==> src/rtl/dmem_lsu_ctrl_pkg.sv <==
// Shared definitions for the data-memory load/store sequencer:
// RISC-V funct3 codes, FSM state encoding and request-legality helpers.
package dmem_lsu_ctrl_pkg;

  localparam logic [2:0] F3_B  = 3'd0;
  localparam logic [2:0] F3_H  = 3'd1;
  localparam logic [2:0] F3_W  = 3'd2;
  localparam logic [2:0] F3_BU = 3'd4;
  localparam logic [2:0] F3_HU = 3'd5;

  typedef enum logic [2:0] {
    ST_IDLE,
    ST_ACCESS,
    ST_RMW_RD,
    ST_RMW_WR,
    ST_RESP
  } lsu_state_t;

  // Stores only exist as SB/SH/SW; loads additionally allow the unsigned variants.
  function automatic logic funct3_illegal(input logic we, input logic [2:0] f3);
    if (we) begin
      return (f3 > F3_W);
    end
    return (f3 == 3'd3) || (f3 == 3'd6) || (f3 == 3'd7);
  endfunction

  function automatic logic access_misaligned(input logic [2:0] f3, input logic [1:0] off);
    case (f3)
      F3_H, F3_HU: return off[0];
      F3_W:        return (off != 2'b00);
      default:     return 1'b0;
    endcase
  endfunction

endpackage

==> src/rtl/dmem_lsu_ctrl_if.sv <==
// Request/response handshake and word-wide memory bus of the load/store sequencer.
// The master side is the core plus memory; the slave side is the sequencer itself.
interface dmem_lsu_ctrl_if #(parameter int XLEN = 32);

  logic            req_valid;
  logic            req_ready;
  logic            req_we;
  logic [2:0]      req_funct3;
  logic [XLEN-1:0] req_addr;
  logic [XLEN-1:0] req_wdata;

  logic            resp_valid;
  logic [XLEN-1:0] resp_rdata;
  logic            resp_fault;

  logic [XLEN-1:0] mem_addr;
  logic [XLEN-1:0] mem_wr_data;
  logic            mem_read;
  logic            mem_write;
  logic [XLEN-1:0] mem_rd_data;

  modport master (
    output req_valid, req_we, req_funct3, req_addr, req_wdata, mem_rd_data,
    input  req_ready, resp_valid, resp_rdata, resp_fault,
           mem_addr, mem_wr_data, mem_read, mem_write
  );

  modport slave (
    input  req_valid, req_we, req_funct3, req_addr, req_wdata, mem_rd_data,
    output req_ready, resp_valid, resp_rdata, resp_fault,
           mem_addr, mem_wr_data, mem_read, mem_write
  );

endinterface

==> src/rtl/dmem_lane_align.sv <==
// Combinational lane logic: little-endian byte/half extraction with sign or zero
// extension for loads, and byte/half lane replacement for read-modify-write stores.
module dmem_lane_align
  import dmem_lsu_ctrl_pkg::*;
#(
  parameter int XLEN = 32
) (
  input  logic [2:0]      funct3,
  input  logic [1:0]      byte_off,
  input  logic [XLEN-1:0] rd_word,
  input  logic [15:0]     store_lo,
  output logic [XLEN-1:0] load_data,
  output logic [XLEN-1:0] merged_word
);

  logic [7:0]  sel_byte;
  logic [15:0] sel_half;

  assign sel_byte = rd_word[{byte_off, 3'b000} +: 8];
  assign sel_half = rd_word[{byte_off[1], 4'b0000} +: 16];

  always_comb begin
    load_data = rd_word;
    case (funct3)
      F3_B:    load_data = {{(XLEN-8){sel_byte[7]}}, sel_byte};
      F3_H:    load_data = {{(XLEN-16){sel_half[15]}}, sel_half};
      F3_BU:   load_data = {{(XLEN-8){1'b0}}, sel_byte};
      F3_HU:   load_data = {{(XLEN-16){1'b0}}, sel_half};
      default: load_data = rd_word;
    endcase
  end

  // Only the addressed lane is overwritten; the rest of the fetched word is kept.
  always_comb begin
    merged_word = rd_word;
    case (funct3)
      F3_B:    merged_word[{byte_off, 3'b000} +: 8] = store_lo[7:0];
      F3_H:    merged_word[{byte_off[1], 4'b0000} +: 16] = store_lo;
      default: merged_word = rd_word;
    endcase
  end

endmodule

==> src/rtl/dmem_lsu_ctrl.sv <==
// Load/store sequencer between the MEM stage and a word-wide data memory.
// One request in flight; sub-word stores are done as read-modify-write pairs.
module dmem_lsu_ctrl
  import dmem_lsu_ctrl_pkg::*;
#(
  parameter int XLEN  = 32,
  parameter int DEPTH = 64
) (
  input logic            clk,
  input logic            rst,
  dmem_lsu_ctrl_if.slave bus
);

  lsu_state_t      state;
  logic            we_q;
  logic [2:0]      f3_q;
  logic [1:0]      off_q;
  logic [15:0]     wdata_q;

  logic [XLEN-1:0] word_idx;
  logic            accept_fault;
  logic [XLEN-1:0] load_data;
  logic [XLEN-1:0] merged_word;

  assign word_idx     = {2'b00, bus.req_addr[XLEN-1:2]};
  assign accept_fault = funct3_illegal(bus.req_we, bus.req_funct3)
                     || access_misaligned(bus.req_funct3, bus.req_addr[1:0])
                     || (word_idx >= XLEN'(DEPTH));

  dmem_lane_align #(
    .XLEN(XLEN)
  ) u_lane_align (
    .funct3     (f3_q),
    .byte_off   (off_q),
    .rd_word    (bus.mem_rd_data),
    .store_lo   (wdata_q),
    .load_data  (load_data),
    .merged_word(merged_word)
  );

  // All bus outputs are registered and set on the transition into the state that owns them.
  always_ff @(posedge clk) begin
    if (rst) begin
      state           <= ST_IDLE;
      we_q            <= 1'b0;
      f3_q            <= 3'd0;
      off_q           <= 2'd0;
      wdata_q         <= 16'd0;
      bus.req_ready   <= 1'b1;
      bus.resp_valid  <= 1'b0;
      bus.resp_fault  <= 1'b0;
      bus.resp_rdata  <= '0;
      bus.mem_addr    <= '0;
      bus.mem_wr_data <= '0;
      bus.mem_read    <= 1'b0;
      bus.mem_write   <= 1'b0;
    end else begin
      case (state)
        ST_IDLE: begin
          if (bus.req_valid) begin
            we_q           <= bus.req_we;
            f3_q           <= bus.req_funct3;
            off_q          <= bus.req_addr[1:0];
            wdata_q        <= bus.req_wdata[15:0];
            bus.req_ready  <= 1'b0;
            bus.resp_rdata <= '0;
            bus.mem_addr   <= word_idx;
            if (accept_fault) begin
              state          <= ST_RESP;
              bus.resp_valid <= 1'b1;
              bus.resp_fault <= 1'b1;
            end else if (!bus.req_we) begin
              state        <= ST_ACCESS;
              bus.mem_read <= 1'b1;
            end else if (bus.req_funct3 == F3_W) begin
              state           <= ST_ACCESS;
              bus.mem_write   <= 1'b1;
              bus.mem_wr_data <= bus.req_wdata;
            end else begin
              state        <= ST_RMW_RD;
              bus.mem_read <= 1'b1;
            end
          end
        end

        ST_ACCESS: begin
          bus.mem_read   <= 1'b0;
          bus.mem_write  <= 1'b0;
          bus.resp_valid <= 1'b1;
          if (!we_q) begin
            bus.resp_rdata <= load_data;
          end
          state <= ST_RESP;
        end

        // The merge is taken straight from the word being read this cycle.
        ST_RMW_RD: begin
          bus.mem_read    <= 1'b0;
          bus.mem_write   <= 1'b1;
          bus.mem_wr_data <= merged_word;
          state           <= ST_RMW_WR;
        end

        ST_RMW_WR: begin
          bus.mem_write  <= 1'b0;
          bus.resp_valid <= 1'b1;
          state          <= ST_RESP;
        end

        ST_RESP: begin
          bus.resp_valid <= 1'b0;
          bus.resp_fault <= 1'b0;
          bus.resp_rdata <= '0;
          bus.req_ready  <= 1'b1;
          state          <= ST_IDLE;
        end

        default: begin
          bus.mem_read   <= 1'b0;
          bus.mem_write  <= 1'b0;
          bus.resp_valid <= 1'b0;
          bus.req_ready  <= 1'b1;
          state          <= ST_IDLE;
        end
      endcase
    end
  end

endmodule
==> src/flat_wrapper.sv <==
// flat-port wrapper written by rule: the top's interface ports become plain ports
module dmem_lsu_ctrl_flat import dmem_lsu_ctrl_pkg::*;
#(
  parameter int XLEN  = 32,
  parameter int DEPTH = 64
)
  (clk, rst, bus_req_valid, bus_req_we, bus_req_funct3, bus_req_addr, bus_req_wdata, bus_mem_rd_data, bus_req_ready, bus_resp_valid, bus_resp_rdata, bus_resp_fault, bus_mem_addr, bus_mem_wr_data, bus_mem_read, bus_mem_write);
  dmem_lsu_ctrl_if #(.XLEN(XLEN)) bus_i ();
  input logic clk;
  input logic rst;
  input wire logic [$bits(bus_i.req_valid)-1:0] bus_req_valid;
  input wire logic [$bits(bus_i.req_we)-1:0] bus_req_we;
  input wire logic [$bits(bus_i.req_funct3)-1:0] bus_req_funct3;
  input wire logic [$bits(bus_i.req_addr)-1:0] bus_req_addr;
  input wire logic [$bits(bus_i.req_wdata)-1:0] bus_req_wdata;
  input wire logic [$bits(bus_i.mem_rd_data)-1:0] bus_mem_rd_data;
  output wire logic [$bits(bus_i.req_ready)-1:0] bus_req_ready;
  output wire logic [$bits(bus_i.resp_valid)-1:0] bus_resp_valid;
  output wire logic [$bits(bus_i.resp_rdata)-1:0] bus_resp_rdata;
  output wire logic [$bits(bus_i.resp_fault)-1:0] bus_resp_fault;
  output wire logic [$bits(bus_i.mem_addr)-1:0] bus_mem_addr;
  output wire logic [$bits(bus_i.mem_wr_data)-1:0] bus_mem_wr_data;
  output wire logic [$bits(bus_i.mem_read)-1:0] bus_mem_read;
  output wire logic [$bits(bus_i.mem_write)-1:0] bus_mem_write;
  assign bus_i.req_valid = bus_req_valid;
  assign bus_i.req_we = bus_req_we;
  assign bus_i.req_funct3 = bus_req_funct3;
  assign bus_i.req_addr = bus_req_addr;
  assign bus_i.req_wdata = bus_req_wdata;
  assign bus_i.mem_rd_data = bus_mem_rd_data;
  assign bus_req_ready = bus_i.req_ready;
  assign bus_resp_valid = bus_i.resp_valid;
  assign bus_resp_rdata = bus_i.resp_rdata;
  assign bus_resp_fault = bus_i.resp_fault;
  assign bus_mem_addr = bus_i.mem_addr;
  assign bus_mem_wr_data = bus_i.mem_wr_data;
  assign bus_mem_read = bus_i.mem_read;
  assign bus_mem_write = bus_i.mem_write;
  dmem_lsu_ctrl #(.XLEN(XLEN), .DEPTH(DEPTH)) u_core (.clk(clk), .rst(rst), .bus(bus_i));
endmodule
==> config.mk <==
export PLATFORM = ihp-sg13g2
export DESIGN_NAME = dmem_lsu_ctrl_flat
export DESIGN_NICKNAME = d
export VERILOG_FILES = /design/src/rtl/dmem_lsu_ctrl_pkg.sv /design/src/rtl/dmem_lsu_ctrl_if.sv /design/src/rtl/dmem_lane_align.sv /design/src/rtl/dmem_lsu_ctrl.sv /design/src/flat_wrapper.sv
export SDC_FILE = /design/constraint.sdc
export NUM_CORES = 1
export LEC_CHECK = 0
export BUFFER_PORTS_ARGS = -buffer_cell sg13g2_buf_2
export CAP_MARGIN = 15
export CORE_MARGIN = 20
export CORE_UTILIZATION = 45
export DETAILED_ROUTE_END_ITERATION = 10
export GPL_TIMING_DRIVEN = 0
export PLACE_DENSITY = 0.7
export SKIP_LAST_GASP = 1
export SLEW_MARGIN = 30
export SYNTH_ARGS = -nofsm -noshare
export SYNTH_HDL_FRONTEND = slang
export SYNTH_SLANG_ARGS = --single-unit
==> constraint.sdc <==
create_clock -name clk -period 4 [get_ports clk]
set_clock_uncertainty 0.1 [all_clocks]
set_input_delay 0.2 -clock clk [delete_from_list [all_inputs] [get_ports clk]]
set_output_delay 0.2 -clock clk [all_outputs]
set_load 0.01 [all_outputs]
Yosys cells after proc, flatten, opt, wreduce, memory -nomap -nowiden
Index checks and enable logic that the tools add are counted.
Word-level totals
  word-level logic and storage cells: 106
  bits in registers: 124
  input bits: 103
Cells by class
  shift operators: 6
  reductions and logical operators: 22
  $add $sub $neg: 2
  eq/ne operators: 20
  magnitude comparators: 2
  bitwise logic cells: 4
  muxes and demuxes: 37
Operators with widths (number)
  2-to-1 mux 32 bit: 6
  one-hot mux 32 bit (2 select lines): 2
  one-hot mux 32 bit (4 select lines): 1
  one-hot mux 32 bit (3 select lines): 1
  bitwise mux 32 bit: 2
  variable shift 16 x 7 -> 32 bit, first input constant: 1
  variable shift 8 x 7 -> 32 bit, first input constant: 1
  variable part select 16 x 7 -> 32 bit: 1
  variable part select 32 x 6 -> 16 bit: 1
  variable part select 32 x 6 -> 8 bit: 1
  variable part select 8 x 7 -> 32 bit: 1
  >= comparator 30 x 7 -> 1 bit, second input constant: 1
  equality test 3 bit, second input constant: 6
  2-to-1 mux 1 bit: 14
  negator 5 -> 7 bit: 2
  equality test 3 x 2 -> 1 bit, second input constant: 4
  AND reduction 5 bit: 2
  equality test 3 x 1 -> 1 bit, second input constant: 3
  2-to-1 mux 3 bit: 3
  one-hot mux 3 bit (3 select lines): 1
  AND reduction 3 bit: 3
  inequality test 2 bit, second input constant: 4
  one-hot mux 1 bit (2 select lines): 4
  zero test 3 bit: 2
  13 further kinds: 26

Longest topological paths before layout
Gate-level depths: netlist of the first run.
  word-level depth: 9
  mapped depth: 9
  depth with buffers taken out: 5

Hierarchy
Synthesis of the first run repeated with hierarchy kept, for this count alone.
Second synthesis, totals
  cells, all modules: 865
  area, all modules: 13100.6 µm²
Modules (own cells, without submodules)
  dmem_lsu_ctrl: instances 1, cells an instance 656, area each 10909.9 µm², seq. area each 6074.6 µm²
  dmem_lane_align: instances 1, cells an instance 209, area each 2190.7 µm², seq. area each 0.0 µm²

Least setup slack after synthesis of the first run
No wires, ideal clock.
  path kind: input port to flip-flop
  start point: input bus_req_addr[12]
  end point: register u_core.bus.mem_wr_data[10] (netlist name)
  required time: 3.782 ns
  slack: 2.664 ns
  library setup time: 0.118 ns
  arrival time: 1.118 ns
  stages on the path: 7
  cell sequence: nor4_2 nand4_1 or4_1 and2_1 buf_4 buf_4 mux2_1
Between the ends
  cells in the longest elaborated chain, start to end: 4
Ends and longest elaborated chain
  start, declared: RTL line flat_wrapper.sv:14  | input wire logic [$bits(bus_i.req_addr)-1:0] bus_req_addr;
  >= comparator 30 x 7 -> 1 bit: RTL line dmem_lsu_ctrl.sv:28  | || (word_idx >= XLEN'(DEPTH));
  logical OR 1 bit: RTL line dmem_lsu_ctrl.sv:28
  inequality test 2 bit (no line)
  AND reduction 5 bit (no line)
No other way between the ends.
A chain may end at the register's enable or synchronous reset.

Worst setup path after layout of the first run
  start point: input bus_req_addr[22]
  end point: register u_core.bus.mem_wr_data[6] (netlist name)
Between the ends
  cells in the longest elaborated chain, start to end: 4
Ends and longest elaborated chain (RTL line)
  >= comparator 30 x 7 -> 1 bit: dmem_lsu_ctrl.sv:28
  logical OR 1 bit: dmem_lsu_ctrl.sv:28
  inequality test 2 bit (no line)
  AND reduction 5 bit (no line)
No other way between the ends.

==> results of run 1 <==
[cell usage after synthesis (all sizes together), types with 8 or more instances]
library cell / instances
a22oi: 26
inv: 17
nor3: 11
nand3: 15
nor4: 8
mux2: 34
nand2b: 21
nand2: 164
a21o: 30
dfrbpq: 124
a21oi: 146
nor2b: 38
nor2: 19
nand4: 17
o21ai: 55
buf: 73
[stage by stage]
step                hold slack (ps)  power [mW]  setup slack, ps
finish                         11.8        3.72             2140
global placement                179        2.00             2300
global route                  0.629        3.81             2010
floorplan                       186        1.88             2660
CTS                            1.79        3.71             2160
detailed placement              182        2.01             2160
[power breakdown]
group | total (mW) | switching [mW] | internal [mW]
clock network | 1.67 | 0.486 | 1.19
logic | 0.316 | 0.182 | 0.134
registers | 1.73 | 0.0152 | 1.72
total | 3.72 | 0.683 | 3.04
[flip-flops by register name, summed over array words and instances, names as in the netlist, 2 cells and up]
| register | count |
|---|---|
| u_core.off_q | 2 |
| u_core.wdata_q | 16 |
| u_core.f3_q | 3 |
| u_core.bus.mem_addr | 30 |
| u_core.bus.mem_wr_data | 32 |
| u_core.state | 3 |
| u_core.bus.resp_rdata | 32 |
[layer usage]
metal | part of all wire [%] | global-route usage (%) | vias up
Metal1 | - | - | 3826
Metal2 | 49 | 29.8 | 3549
Metal5 | 0.066 | 0 | -
Metal4 | 5.7 | 0.166 | 7
Metal3 | 45 | 19.0 | 354
[worst reg2reg max path: cells and delay by family (launching register included)]
kind                   cells  stage delay (ps)
AO/OA/AOI/OAI              2              320
buffers and inverters      5              630
flip-flops                 1              170
multiplexers               1              130
AND/OR/NAND/NOR            1              370
[worst paths after layout]
kind	slack (ps)	endpoint	startpoint	cells after the start
worst min register to register	190	u_core.bus.mem_wr_data[21]	u_core.bus.mem_wr_data[21]	2
worst min-delay path	10	u_core.bus.mem_wr_data[21]	bus_req_wdata[21]	5
worst max register to register	2170	u_core.bus.mem_wr_data[10]	u_core.off_q[1]	9
worst max-delay path	2140	u_core.bus.mem_wr_data[6]	bus_req_addr[22]	10
[logic make-up (layout without fill, tap and decap cells)]
| kind of cell | after synthesis | in the layout |
|---|---|---|
| buf+inv | 90 | 460 |
| simple gates | 314 | 314 |
| flops | 124 | 124 |
| compound gates | 262 | 262 |
| other cells | 2 | 126 |
| mux | 35 | 35 |
[area by class of cell]
type / instances / area [um2]
repair buffers: 317 / 3180
clock buffers: 49 / 1500
fillers: 1396 / 8950
plain buffers: 73 / 621
flip-flops and latches: 124 / 6070
inverters: 17 / 92.5
tie cells: 126 / 914
clock inverters: 4 / 21.8
multi-input cells: 611 / 5870
==> impl_results.md, run 1 <==
- Run status: complete, but fails checks
- Failing checks: fanout limit
- Number of global-route vias before repair: 7674
- First-pass GRT wire length: 56.9 mm
- Placed Cells: 1211
- #FFs+latches synth: 124
- Compound-gate portion of the synthesized area: 20.2%
- Slowest-stage cell, CP: dlygate4sd3_1
- H-tree Lvls: 5
- Sequential cell area fraction in the yosys report: 47.9%
- Final cycle utilization of the critical path: 46.5%
- Area grow syn2layout: 44.3%
- Largest net degree at the start of global routing: 17
- Initial Util: 46.5%
- Worst slew pin tran: 490 ps
- Num Clock Sinks: 124
- Initial antenna violation count: 0
- Largest family of logic cells by synthesized area: simple AND/OR/NAND/NOR gates
- Num CTS Buffers: 49
- Crit path cell chain: dlygate4sd3_1, buf_2, nor4_1, nand3_1, or4_1, and2_1, buf_4, buf_8, buf_1, mux2_1
- # resized after CTS: 0
- Post-synth top area share: 47.9%
- Lkg Pwr: 678 nW
- Share of post-route cells with drive strength above 1: 21.0%
- Setup Buffers After CTS: 0
- DRT iter0 DRCs: 572
- Most frequent cells in the layout: 216 x buf_2, 164 x nand2_1, 146 x a21oi_1
- Grt total ovfl: 0
- Top FF cell, synth: dfrbpq_1
- Drt total wl: 39.1 mm
- Crit end category: flip-flop
- WL Metal2: 19.2 mm
- CP top delay family: simple AND/OR/NAND/NOR gates
- Buffers & Inverters on Critical Path: 5
- Warning count from the yosys run: 1
- Synth unique cells: 34
- # DRC: 0
- Die W: 208 um
- Via density: 5.86
- Fin crit period: 1860 ps
- Slew HR: 80.5%
- XOR/XNOR Fraction of Synth Area: 0%
- Gate Count Post-Synth: 827
- Root Buffer: buf_8
- Post-synthesis mux area share: 5.17%
- Avg Cell Area, Syn: 15.3 um2
- Vias post-DR: 7736
- Die area: 43200 um2
- Final setup fails: 0
- RSZ-0062 raised after global routing: false
- Synthesized area: 12700 um2
- Rows: 43
- Later-pin clock latency in the skew report: 370 ps
- Ranking of synthesized cells by area: dfrbpq_1 48%, a21oi_1 10%, nand2_1 9.4%, mux2_1 4.9%, o21ai_1 3.9%
- PwrDens: 204 nW/um2
- Metal4 wire len: 2.23 mm
- CP required: 4150 ps
- Core area: 27200 um2
- # diodes: 0
- # IOs: 204
- Critical path arrival: 2010 ps
- Fraction of the mapped netlist area in simple logic gates: 20.9%
- Final net count: 1422
- Type of origin of the critical path: primary input
- Max rail drop VDD: 0.00298 V
- Hold-fix buffers, CTS: 56
- Most common cell after layout, fill and taps aside: buf_2
- Gr usage total: 11.9%
- CP max FO: 8
- Final Util: 67.1%
- CTS tree: built
- Cell taking the most area after synthesis: dfrbpq_1
- WL/cell: 29.6 um
- Post-DP Area: 15800 um2
- Post-route ant nets: 0
- IO buf count: 200
- Clock transition at the registers of the reported paths: 20 ps
- Final slew viol count: 0
- Hold Violations, Final: 0
- Slowest stage delay, CP: 360 ps
- Worst Hold Class: in2reg
- Setup TNS: 0 ps
- Non-Filler Cell Area, Final: 18300 um2
- Detailed Routing Iterations Pass 1: 5
- DR WL Metal3: 17.7 mm
- Die Y: 208 um
- Fin cells: 1321
- Max Freq: 0.538 GHz
- Number of tap instances: 0
- Setup Crit Path Kind: in2reg
- Clock buffer depth: 3
- Number of max-cap violations: 0
- Routability Congestion: 0.594
- Final HPWL DP: 31.0 mm
- Max-fanout violation count: 1
Power figures use the tool's default switching activity.
==> run 2, diff against run 1 <==
clock period = 1.8 ns   (was 4 ns; I/O delays follow)
==> impl_results.md, run 2 (synthesis gave the netlist of run 1 again) <==
- Crit end category: flip-flop
- PwrDens: 439 nW/um2 (+120%)
- Hold path endpoint: u_core.bus.resp_rdata[8]
- Max rail drop VDD: 0.00809 V (+170%)
- Crit path cell chain: dlygate4sd3_1, buf_2, nor4_1, nand3_1, buf_4, nor3_1, nand3_1, dlygate4sd3_1, a21oi_1
- Final HPWL DP: 31.0 mm (unchanged)
- Slowest-stage cell, CP: dlygate4sd3_1
- Worst slew pin tran: 326 ps (-164 ps)
- CP top delay family: buffers and inverters
- Later-pin clock latency in the skew report: 370 ps (about the same)
- Slowest stage delay, CP: 400 ps (+40 ps)
- Final setup fails: 0 (unchanged)
- Core area: 27200 um2 (unchanged)
- Post-route ant nets: 0 (unchanged)
- Top flop regs: u_core.bus.mem_wr_data: 32 flops, u_core.bus.resp_rdata: 32 flops, u_core.bus.mem_addr: 30 flops
- Run status: complete, but fails checks
- WL/cell: 29.6 um (-0.11%)
- Hold Violations, Final: 0 (unchanged)
- Place WS: 22.3 ps (-2140 ps)
- Fin crit period: 1770 ps
- Detailed Routing Iterations Pass 1: 5 (unchanged)
- First-pass GRT wire length: 58.6 mm (+3.0%)
- Vias post-DR: 7975 (+3.1%)
- Initial antenna violation count: 0 (unchanged)
- RR Startpoint: u_core.off_q[1]
- IO buf count: 200 (unchanged)
- Critical path arrival: 1910 ps (-100 ps)
- HP Start: bus_mem_rd_data[8]
- Root Buffer: buf_8
- Slew HR: 87.0% (+6.5 points)
- Max-fanout violation count: 1 (unchanged)
- Number of tap instances: 0 (unchanged)
- Worst Hold Class: in2reg
- # IOs: 204 (unchanged)
- CP required: 1940 ps (-2210 ps)
- FF-to-FF path depth: 10 (+1)
- Routability Congestion: 0.594 (unchanged)
- Rows: 43 (unchanged)
- R2R Setup Slk: 70 ps (-2100 ps)
- Area grow syn2layout: 50.0%
- Hold WS: 31.2 ps (+19.4 ps)
- RSZ-0062 raised after global routing: true
- Setup ws final: 30.1 ps (-2110 ps)
- Lkg Pwr: 654 nW (-3.5%)
- Die area: 43200 um2 (unchanged)
- Setup TNS: 0 ps (unchanged)
- Die Y: 208 um (unchanged)
- Failing checks: fanout limit
- Final cycle utilization of the critical path: 98.3%
- Hold Path Stages: 4 (-1)
- Num Clock Sinks: 124 (unchanged)
- Most frequent cells in the layout: 220 x buf_2, 163 x nand2_1, 146 x a21oi_1
- DRT iter0 DRCs: 676 (+18%)
- Clock buffer depth: 3 (unchanged)
- Gr usage total: 12.3% (+0.34 points)
- # DRC: 0 (unchanged)
- Share of post-route cells with drive strength above 1: 21.0% (about the same)
- Number of global-route vias before repair: 7876 (+2.6%)
- Max Freq: 0.565 GHz
- # diodes: 0 (unchanged)
- Number of max-cap violations: 0 (unchanged)
- CTS tree: built
- Drt total wl: 40.4 mm (+3.1%)
- R2r endpoint: u_core.bus.resp_rdata[11]
- CP max FO: 5 (-3)
- Final slew viol count: 0 (unchanged)
- Buffers & Inverters on Critical Path: 4 (-1)
- Num CTS Buffers: 49 (unchanged)
- Largest net degree at the start of global routing: 17 (unchanged)
- Setup Crit Path Kind: in2reg
- Final net count: 1465 (+3.0%)
- Initial Util: 46.5% (unchanged)
- Total Power: 8.34 mW (+120%)
- Type of origin of the critical path: primary input
- Grt total ovfl: 0 (unchanged)
- H-tree Lvls: 5 (unchanged)
- Via density: 5.85 (-0.16%)
- Clock transition at the registers of the reported paths: 20 ps (about the same)
- Die W: 208 um (unchanged)
- Most common cell after layout, fill and taps aside: buf_2
run 2: cell types whose count changed in the layout (fill, tap and decap cells not counted):
cell,delta
dlygate4sd3_1,+41
buf_2,+4
buf_1,-3
nor3_1,-2
nor3_2,+2
buf_4,+1
nand2_1,-1
nand2_2,+1
nor4_1,-1
nor4_2,+1
run 2: worst max path at each step:
| stage | from | end | slack (ps) | depth (start not counted) |
|---|---|---|---|---|
| after detailed placement | u_core.off_q[1] | u_core.bus.mem_wr_data[10] | 20 | 9 |
| final | bus_req_addr[27] | u_core.state[0] | 30 | 9 |
| after CTS | u_core.off_q[1] | u_core.bus.mem_wr_data[10] | 10 | 9 |
| after floorplan | u_core.off_q[0] | u_core.bus.resp_rdata[22] | 540 | 8 |
| after global placement | u_core.state[0] | u_core.bus.resp_rdata[31] | 170 | 6 |
| after global routing | bus_req_addr[28] | u_core.state[0] | -40 | 9 |
run 2: power breakdown:
| part | switching (mW) | internal (mW) |
|---|---|---|
| combinational | 0.414 | 0.342 |
| sequential | 0.0341 | 3.82 |
| clock | 1.09 | 2.64 |
| total | 1.54 | 6.80 |
run 2: area by class of cell:
| cell class | instances | area (um2) |
|---|---|---|
| inverter | 17 | 92.5 |
| fill | 1314 | 8220 |
| multi-input combinational | 611 | 5900 |
| clock buffer | 49 | 1500 |
| clock inverter | 4 | 21.8 |
| tie | 126 | 914 |
| sequential | 124 | 6070 |
| timing repair buffer | 360 | 3880 |
| buffer | 73 | 621 |
run 2: through the flow:
| stage | cells | instance area, um2 | util, % |
|---|---|---|---|
| 2_1_floorplan | 951 | 13600 | - |
| 3_3_place_gp | 1151 | 15400 | 56.5 |
| 3_5_place_dp | 1211 | 15800 | 58.1 |
| 4_1_cts | 1362 | 18900 | 69.6 |
| 5_1_grt | 1364 | 19000 | 69.8 |
| 6_report | 1364 | 19000 | 69.8 |
run 2: repair_timing:
item | CTS | global route
setup buffers | 0 | 2
endpoints found under the setup margin | 0 | 32
gates resized for setup | 0 | 7
hold buffers | 98 | 0
hold endpoints to repair | 113 | 0
run 2: routing by layer:
metal   wire, um  track usage (%)
Metal5        85                0
Metal4      2360            0.166
Metal3     17900             19.2
Metal2     20000             31.1
run 2: worst reg2reg max path, stage by stage, from the launching register on:
cell,delay [ps]
dfrbpq_1,170
buf_2,100
buf_4,110
buf_1,180
nor2b_2,220
buf_2,140
buf_1,180
a22oi_1,100
o21ai_1,110
o21ai_1,110
a21oi_1,90
==> run 3, diff against run 2 <==
SYNTH_HIERARCHICAL = 1   (was not set)
==> impl_results.md, run 3 <==
- Run status: complete, but fails checks
- Failing checks: fanout limit
- H-tree Lvls: 5 (unchanged)
- Synthesized area: 13100 um2 (+3.4%)
- Max rail drop VDD: 0.00784 V (-3.1%)
- Via density: 5.76 (-1.5%)
- Initial antenna violation count: 0 (unchanged)
- Final net count: 1498 (+2.3%)
- Most frequent cells in the layout: 254 x nand2_1, 210 x buf_2, 124 x a21oi_1, 124 x tiehi, 123 x dfrbpq_1
- Crit path cell chain: dlygate4sd3_1, buf_2, nor4_1, nand3_1, nor4_2, o21ai_1, buf_4, buf_16, buf_1, mux2_1
- Post-synth top area share: 46.4% (-1.6 points)
- Top flop regs: u_core/bus.mem_wr_data: 32 flops, u_core/bus.resp_rdata: 32 flops, u_core/bus.mem_addr: 30 flops
- Worst Hold Class: in2reg
- Post-route ant nets: 0 (unchanged)
- Clock buffer depth: 3 (unchanged)
- Number of tap instances: 0 (unchanged)
- Gr usage total: 12.1% (-0.17 points)
- Slowest-stage cell, CP: dlygate4sd3_1
- CP max FO: 8 (+3)
- Final slew viol count: 0 (unchanged)
- FILL cells: 1370 (+4.3%)
- Top FF cell, synth: dfrbpq_1
- Grt total ovfl: 0 (unchanged)
- Synth unique cells: 36 (+5.9%)
- IO buf count: 199 (-0.50%)
- Crit end category: flip-flop
- WL Metal2: 19.8 mm (-1.3%)
- Die W: 211 um (+1.4%)
- Final Util: 68.4% (-1.4 points)
- Final cycle utilization of the critical path: 98.1% (-0.23 points)
- Gate Count Post-Synth: 865 (+4.6%)
- Vias post-DR: 8042 (+0.84%)
- Fin crit period: 1770 ps (-4.17 ps)
- Root Buffer: buf_8
- First-pass GRT wire length: 60.3 mm (+3.0%)
- Num Clock Sinks: 124 (unchanged)
- Number of global-route vias before repair: 8244 (+4.7%)
- Max-fanout violation count: 1 (unchanged)
- Detailed Routing Iterations Pass 1: 4 (-1)
- Slew HR: 86.9% (about the same)
- CP required: 1950 ps (about the same)
- Cell taking the most area after synthesis: dfrbpq_1
- Core area: 28300 um2 (+4.1%)
- Most common cell after layout, fill and taps aside: nand2_1
- Type of origin of the critical path: primary input
- # diodes: 0 (unchanged)
- Lkg Pwr: 713 nW (+9.0%)
- # DRC: 0 (unchanged)
- Ranking of synthesized cells by area: dfrbpq_1 46%, nand2_1 14%, a21oi_1 8.6%, mux2_1 7.2%, nor2b_1 3.2%
- #FFs+latches synth: 124 (unchanged)
- Number of max-cap violations: 0 (unchanged)
- Final setup fails: 0 (unchanged)
- Num CTS Buffers: 49 (unchanged)
- Drt total wl: 40.7 mm (+0.73%)
- Metal4 wire len: 2.45 mm (+3.8%)
- RSZ-0062 raised after global routing: false
- FF/Latch Area: 6080 um2 (about the same)
- Die Y: 211 um (+1.4%)
- Rows: 44 (+2.3%)
- Max Freq: 0.566 GHz (+0.24%)
- Placed Cells: 1242 (+2.6%)
- Critical path arrival: 1910 ps (about the same)
- CTS tree: built
- Fin cells: 1397 (+2.4%)
- Initial Util: 46.2% (-0.30 points)
- Synth top cells by count: 254 x nand2_1, 124 x a21oi_1, 124 x dfrbpq_1
- Later-pin clock latency in the skew report: 370 ps (about the same)
- # IOs: 204 (unchanged)
- Clock transition at the registers of the reported paths: 30 ps (about the same)
- Final HPWL DP: 30.5 mm (-1.7%)
- Share of post-route cells with drive strength above 1: 21.0% (-0.068 points)
- WL/cell: 29.1 um (-1.7%)
- CP top delay family: buffers and inverters
- Die area: 44400 um2 (+2.7%)
- DRT iter0 DRCs: 585 (-13%)
- Routability Congestion: 0.604 (+1.7%)
- Hold Violations, Final: 0 (unchanged)
- Area of the multi-input gates: 6080 um2 (+3.1%)
- Most common cell in the netlist: nand2_1
- Setup Crit Path Kind: in2reg
- DR WL Metal3: 18.4 mm (+2.8%)
- Sequential cell area fraction in the yosys report: 46.4% (-1.6 points)
- Largest net degree at the start of global routing: 17 (unchanged)
- Area grow syn2layout: 48.0%
- Slowest stage delay, CP: 380 ps (-20 ps)
- PwrDens: 434 nW/um2 (-0.98%)
- Buffers & Inverters on Critical Path: 5 (+1)
- Warning count from the yosys run: 5 (+4)
- Worst slew pin tran: 327 ps (+1.41 ps)
- Avg Cell Area, Syn: 15.1 um2 (-1.1%)
==> run 3: cell count changes in the layout (fill, tap and decap cells not counted), moves of 13 or more <==
cell | before | now
a21o_1 | 30 | 14
a21oi_1 | 146 | 124
mux2_1 | 34 | 52
nand2_1 | 163 | 254
nand2b_1 | 20 | 2
nand3_1 | 15 | 42
nand4_1 | 17 | 4
o21ai_1 | 55 | 24
==> run 3: cell families (layout without fill, tap and decap cells) <==
kind of cell | after synthesis | after routing | synth area share [%]
AO/OA/AOI/OAI | 195 | 195 | 14.4
buffers and inverters | 97 | 505 | 7.15
flip-flops | 124 | 124 | 46.4
multiplexers | 52 | 52 | 7.20
other | 2 | 126 | 0.111
AND/OR/NAND/NOR | 395 | 395 | 24.7
==> run 3: timing repair <==
action                     in CTS  in global routing
pin swaps                       1                  2
setup buffers                   1                  2
setup endpoints to repair       8                 26
hold buffers                   99                  0
gates resized for setup         1                  3
hold endpoints to repair      120                  0
==> run 3: worst register-to-register path, stage delays in order, from the launching register on <==
cell,delay [ps]
dfrbpq_2,240
buf_16,100
buf_2,130
buf_16,100
buf_1,140
nor4_2,160
buf_8,130
a22oi_1,70
nand2_1,60
nand2_1,50
a21oi_1,150
mux2_1,140
==> run 3: cell type report <==
type	instances	area share (%)
Inverter	27	0.786
Tie cell	126	4.71
Buffer	70	4.04
Clock buffer	49	7.75
Sequential cell	124	31.3
Clock inverter	4	0.112
Multi-Input combinational cell	642	31.3
Timing Repair Buffer	355	19.9
==> run 3: power breakdown <==
group | total [mW] | switching (mW) | internal, mW
Clock | 3.70 | 1.06 | 2.64
Combinational | 0.854 | 0.456 | 0.398
Sequential | 3.87 | 0.0399 | 3.83
Total | 8.43 | 1.56 | 6.86
==> run 3: per-stage QoR <==
step	power [mW]	hold slack (ps)	setup WS (ps)	area, um2	setup TNS, ps
finish	8.43	11.4	34.3	19400	0
global route	8.65	13.0	11.4	19400	0
CTS	8.40	0.222	8.68	19400	0
detailed placement	4.58	167	-116	16200	-715
global placement	4.53	164	236	15800	0
floorplan	4.28	95.8	553	14000	0
==> run 3: final timing paths <==
check | from | to | slack [ps] | depth (start not counted)
setup / recovery | bus_req_addr[27] | u_core/bus.mem_wr_data[25] | 30 | 10
hold reg to reg | u_core/bus.resp_rdata[10] | u_core/bus.resp_rdata[10] | 190 | 2
setup reg to reg | u_core/off_q[1] | u_core/bus.mem_wr_data[13] | 110 | 11
hold / removal | bus_mem_rd_data[9] | u_core/bus.resp_rdata[9] | 10 | 5
==> run 3: metal layers <==
metal   share of wire [%]  GRT usage [%]
Metal2                 49           29.9
Metal3                 45           19.4
Metal4                6.0          0.368
Metal5               0.12              0
